File: config.mk
export PLATFORM = asap7
export DESIGN_NAME = mem_burst_reader
export DESIGN_NICKNAME = d
export VERILOG_FILES = /design/src/rtl/mem_burst_reader.sv
export SDC_FILE = /design/constraint.sdc
export NUM_CORES = 1
export LEC_CHECK = 0
export BUFFER_PORTS_ARGS = -buffer_cell BUFx4_ASAP7_75t_R
export CORE_MARGIN = 1
export CORE_UTILIZATION = 56
export CORNER = TC
export DETAILED_ROUTE_END_ITERATION = 8
export GPL_TIMING_DRIVEN = 0
export PLACE_DENSITY = 0.82
export SLEW_MARGIN = 25
export SYNTH_ARGS = -nofsm -noshare
export SYNTH_HDL_FRONTEND = slang
export SYNTH_SLANG_ARGS = --single-unit
File: constraint.sdc
# times in ps, capacitances in fF
create_clock -name clk -period 410 [get_ports clk]
set_input_delay 41 -clock clk [delete_from_list [all_inputs] [get_ports clk]]
set_output_delay 41 -clock clk [all_outputs]
set_load 1 [all_outputs]
File: src/rtl/mem_burst_reader.sv
// Burst reader: walks a contiguous address block in a sync-read memory
// and streams the words out through a 2-entry valid/ready buffer.
// Optional dataLast output is enabled with BURST_READER_LAST_EN.
module mem_burst_reader #(
    parameter int ADDR_WIDTH = 12,
    parameter int DATA_WIDTH = 12,
    parameter int LEN_WIDTH  = 12
) (
    input  logic                  clk,
    input  logic                  rstN,
    input  logic                  start,
    input  logic [ADDR_WIDTH-1:0] startAddr,
    input  logic [LEN_WIDTH-1:0]  length,
    output logic                  busy,
    output logic                  done,
    output logic                  memRdEn,
    output logic [ADDR_WIDTH-1:0] memAddr,
    input  logic [DATA_WIDTH-1:0] memData,
    output logic [DATA_WIDTH-1:0] dataOut,
    output logic                  dataValid,
    input  logic                  dataReady
`ifdef BURST_READER_LAST_EN
    ,
    output logic                  dataLast
`endif
);

    typedef enum logic [1:0] {
        IDLE,
        READ,
        DRAIN,
        DONE
    } state_t;

    state_t                  state;
    state_t                  state_nxt;
    logic [ADDR_WIDTH-1:0]   addr;
    logic [LEN_WIDTH-1:0]    remain;
    logic                    inflight;
    logic [DATA_WIDTH-1:0]   buf_q [2];
    logic                    wr_ptr;
    logic                    rd_ptr;
    logic [1:0]              count;
    logic [1:0]              count_nxt;
    logic                    pop;
    logic                    accept;

    // A read issued last cycle lands in the buffer this cycle, so
    // count_nxt is buffer occupancy plus reads in flight after this
    // cycle's handshake; keeping it below 2 makes overflow impossible.
    assign pop       = dataValid & dataReady;
    assign count_nxt = count + {1'b0, inflight} - {1'b0, pop};
    assign dataValid = (count != 2'd0);
    assign dataOut   = buf_q[rd_ptr];
    assign memAddr   = addr;
    assign accept    = (state == IDLE) & start;

    // State register
    always_ff @(posedge clk or negedge rstN) begin
        if (!rstN) begin
            state <= IDLE;
        end else begin
            state <= state_nxt;
        end
    end

    // Next-state, read issue and status outputs
    always_comb begin
        state_nxt = state;
        memRdEn   = 1'b0;
        busy      = 1'b0;
        done      = 1'b0;
        unique case (state)
            IDLE: begin
                if (start) begin
                    state_nxt = (length == '0) ? DONE : READ;
                end
            end
            READ: begin
                busy = 1'b1;
                if (count_nxt < 2'd2) begin
                    memRdEn = 1'b1;
                    if (remain == LEN_WIDTH'(1)) begin
                        state_nxt = DRAIN;
                    end
                end
            end
            DRAIN: begin
                busy = 1'b1;
                if (count_nxt == 2'd0) begin
                    state_nxt = DONE;
                end
            end
            DONE: begin
                done      = 1'b1;
                state_nxt = IDLE;
            end
            default: state_nxt = IDLE;
        endcase
    end

    // Address/remaining counters and read-in-flight flag
    always_ff @(posedge clk or negedge rstN) begin
        if (!rstN) begin
            addr     <= '0;
            remain   <= '0;
            inflight <= 1'b0;
        end else begin
            inflight <= memRdEn;
            if (accept) begin
                addr   <= startAddr;
                remain <= length;
            end else if (memRdEn) begin
                addr   <= addr + ADDR_WIDTH'(1);
                remain <= remain - LEN_WIDTH'(1);
            end
        end
    end

    // Two-entry output buffer fed by returning read data
    always_ff @(posedge clk or negedge rstN) begin
        if (!rstN) begin
            buf_q[0] <= '0;
            buf_q[1] <= '0;
            wr_ptr   <= 1'b0;
            rd_ptr   <= 1'b0;
            count    <= 2'd0;
        end else begin
            count <= count_nxt;
            if (inflight) begin
                buf_q[wr_ptr] <= memData;
                wr_ptr        <= ~wr_ptr;
            end
            if (pop) begin
                rd_ptr <= ~rd_ptr;
            end
        end
    end

`ifdef BURST_READER_LAST_EN
    logic [LEN_WIDTH-1:0] out_rem;

    assign dataLast = dataValid & (out_rem == LEN_WIDTH'(1));

    // Words still to be handed out; the head is last when one remains
    always_ff @(posedge clk or negedge rstN) begin
        if (!rstN) begin
            out_rem <= '0;
        end else if (accept) begin
            out_rem <= length;
        end else if (pop) begin
            out_rem <= out_rem - LEN_WIDTH'(1);
        end
    end
`endif

endmodule
==> summary.md <==
| Metric | Value |
|---|---|
| Status | completed |
| Vias in the first global route | between 3000 and 4000 |
| Die Area | 122 sq um |
| Post-route ant nets | 0 |
| Peak supply drop | 4170 uV |
| Cell variety after synth | 31 |
| Max stage delay on crit path | between 60 and 70 ps |
| DR vias/cell | 6.25 |
| Leak | about 41 nW |
| Synthesized area | 45.8 sq um |
| Required @ worst endpoint | 369 ps |
| N_diodes | 0 |
| Worst Hold Path EP | memAddr[9] |
| Clock sinks | 55 |
| Clock Latency Late Sink | between 60 and 70 ps |
| Iteration-0 DRC Markers | 77 |
| Via Count | ~3300 |
| Slew Limit Fails | 0 |
| Worst R2R Path Depth | 6 |
| Fin Setup TNS | 0 ps |
| YS warnings | 1 |
| Commonest non-fill, non-tap cells in the layout | BUFx4 (67), DFFASRHQNx1 (55), TIEHIx1 (55), AO21x1 (40), INVx1 (39) |
| CTS HTree Levels | 2 |
| Starting Density | 57.0% |
| DRT Wirelength | 875 um |
| Setup bufs post-CTS | 0 |
| CTS Buffer Depth | 2 |
| Total core area | around 80 sq um |
| Pwr dens | 16700 nW/um^2 |
| Worst Max-Slew Pin Slew | between 100 and 150 ps |
| Post-synthesis sequential area ratio | 45.5% |
| Crit-path cells | BUFx2 > INVx1 > NAND2x1 > BUFx2 > INVx1 > OR2x2 > BUFx4 |
| #FFs+latches synth | 55 |
| Rel. slew slack | 55.0% |
| Fin util | 73.1% |
| Kind of start point of the critical path | flop |
| Row count | 33 |
| Total grt overflow | 0 |
| Fillcell total | 440 |
| GP Congestion | ~0.54 |
| Crit-path max FO | 10 |
| Worst path slowest cell | DFFASRHQNx1 |
| Final period utilization | 93.0% |
| Skew final | between 6 and 7 ps |
| Final Hold Viols | 0 |
| Placement Setup Slack | around 94 ps |
| Die width | 11.0 um |
| Inserted Clock Buffers | 5 |
| Reg-to-reg critical path startpoint | count[1] |
| Fmax | 2620 MHz |
| Mean area per synthesized cell | roughly 0.14 sq um |
| Nets | 506 |
| CP Capture Type | output pin |
| Clock transition at the registers of the reported paths | 52 ps |
| Clock Tree Root | BUFx2 |
| Commonest non-fill, non-tap cell in the layout | BUFx4 |
| WS Path Type | flop to output pin |
| All-Layer GR Usage | approximately 9% |
| First-pass GRT wire length | 1.45 mm |
| Detailed-router iteration count before antenna repair | 3 |
| Layout area overhead | 28.3% |
| Worst R2R End | remain[4] |
| Share of layout cells above drive strength 1 | 36.4% |
| Largest net degree at the start of global routing | 56 |
| Flop-to-flop setup slack | 85 ps |
| Wire length on M2 | between 200 and 300 um |
| Setup violations, final | 0 |
| Min-delay src | startAddr[9] |
| Hold Slack | 4.44 ps |
| Worst Hold Class | input port to flop |
| Final worst setup slack | 28.6 ps |
| Port bufs | 67 |
| Final Critical Period | between 300 and 400 ps |
| WL per Instance | ~1.6 um |
| Routed wl M4 | 106 um |
| Cells after synthesis | 322 |
| TritonCTS clock tree | built |
| Final HPWL DP | approximately 660 um |
| Residual DRC | 0 |
| # IOs | between 60 and 70 |
| Hold Crit Depth | 3 |
| Die height | 11.0 um |
| Max_cap viols | 0 |
| WL M3 | between 400 and 500 um |
| Crit path DAT | roughly 340 ps |
| Unrepaired setup endpoints after global routing | no |
cell usage after synthesis:
master	number	area, sq um
OR3x1	17	1.49
OA22x2	1	0.146
BUFx4f	1	0.117
NOR2x1	27	2.36
XOR2x2	4	0.642
AND3x1	2	0.175
NOR2x2	2	0.292
TIEHIx1	1	0.0437
XNOR2x1	11	1.92
INVx1	39	1.71
AND3x2	1	0.102
OA21x2	17	1.74
AND5x1	1	0.117
BUFx2	14	1.02
OA211x2	3	0.350
OR2x2	2	0.175
DFFASRHQNx1	55	20.8
NAND3x1	2	0.321
AO21x2	3	0.306
AO21x1	40	3.50
NAND2x1	19	1.66
BUFx6f	2	0.292
OAI21x1	3	0.350
AOI21x1	1	0.117
AO221x1	1	0.146
OAI22x1	1	0.146
OR4x1	18	1.84
AND2x2	21	1.84
OR5x1	5	0.583
BUFx12f	2	0.525
XNOR2x2	6	0.962
metal layers:
layer | GRT usage (%) | part of all wire, %
M2 | 19.3 | 34
M3 | 19.5 | 51
M4 | 3.25 | 12
M5 | 1.67 | 2.5
M6 | 0 | 0
M7 | 0 | 0
layout make-up:
| cell class | count | area (sq um) | share of cell area (%) |
|---|---|---|---|
| multi-input cells | 208 | 21.3 | 36.2 |
| flip-flops and latches | 55 | 20.8 | 35.5 |
| repair buffers | 83 | 8.00 | 13.6 |
| tie cells | 55 | 2.41 | 4.09 |
| plain buffers | 19 | 1.95 | 3.32 |
| well taps | 66 | 1.92 | 3.27 |
| inverters | 39 | 1.71 | 2.90 |
| clock buffers | 5 | 0.365 | 0.620 |
| clock inverters | 3 | 0.292 | 0.496 |
metrics by stage:
stage / area [sq um] / instances / total power [mW]
6_report: 58.8 / 533 / 0.983
5_1_grt: 58.8 / 533 / 1.02
4_1_cts: 58.6 / 530 / 0.986
3_5_place_dp: 56.9 / 509 / 0.916
3_3_place_gp: 56.9 / 509 / 0.909
2_1_floorplan: 48.2 / 376 / 0.766
worst max path at each step:
stage	startpoint	endpoint	slack (ps)	cells after the start
6_report	state[0]	busy	29	7
5_1_grt	state[0]	busy	13	7
4_1_cts	state[0]	busy	33	7
3_5_place_dp	count[1]	remain[4]	94	6
3_3_place_gp	count[1]	remain[4]	97	6
2_1_floorplan	count[1]	remain[4]	103	6
logic make-up (layout without fill, tap and decap cells):
family	count (synthesis)	after routing	share of synthesized area, %
XOR/XNOR	21	21	7.70
AO/OA/AOI/OAI	70	70	14.8
AND/OR/NAND/NOR	117	117	23.9
buffers and inverters	58	149	7.99
flip-flops	55	55	45.5
other	1	55	0.0955
report_power, final:
| part | internal, mW | switching (mW) |
|---|---|---|
| clock network | 0.0173 | 0.0536 |
| registers | 0.277 | 0.0662 |
| logic | 0.321 | 0.248 |
| total | 0.615 | 0.368 |
flip-flops by register name, indices dropped and copies added (netlist names):
signal and flops:
buf_q 24, count 2, inflight 1, memAddr 12
rd_ptr 1, remain 12, state 2, wr_ptr 1
timing repair:
action	CTS	global route
endpoints found under the hold margin	37	4
setup endpoints to repair	0	0
resized for setup	0	0
hold buffers	13	3
critical path: cells and delay by family (launching register included):
family	cells	cell delay, ps
DFF	1	63
buffers and inverters	5	144
and+or+nand+nor	2	68
Note: power is estimated with default switching activity, not from simulation.
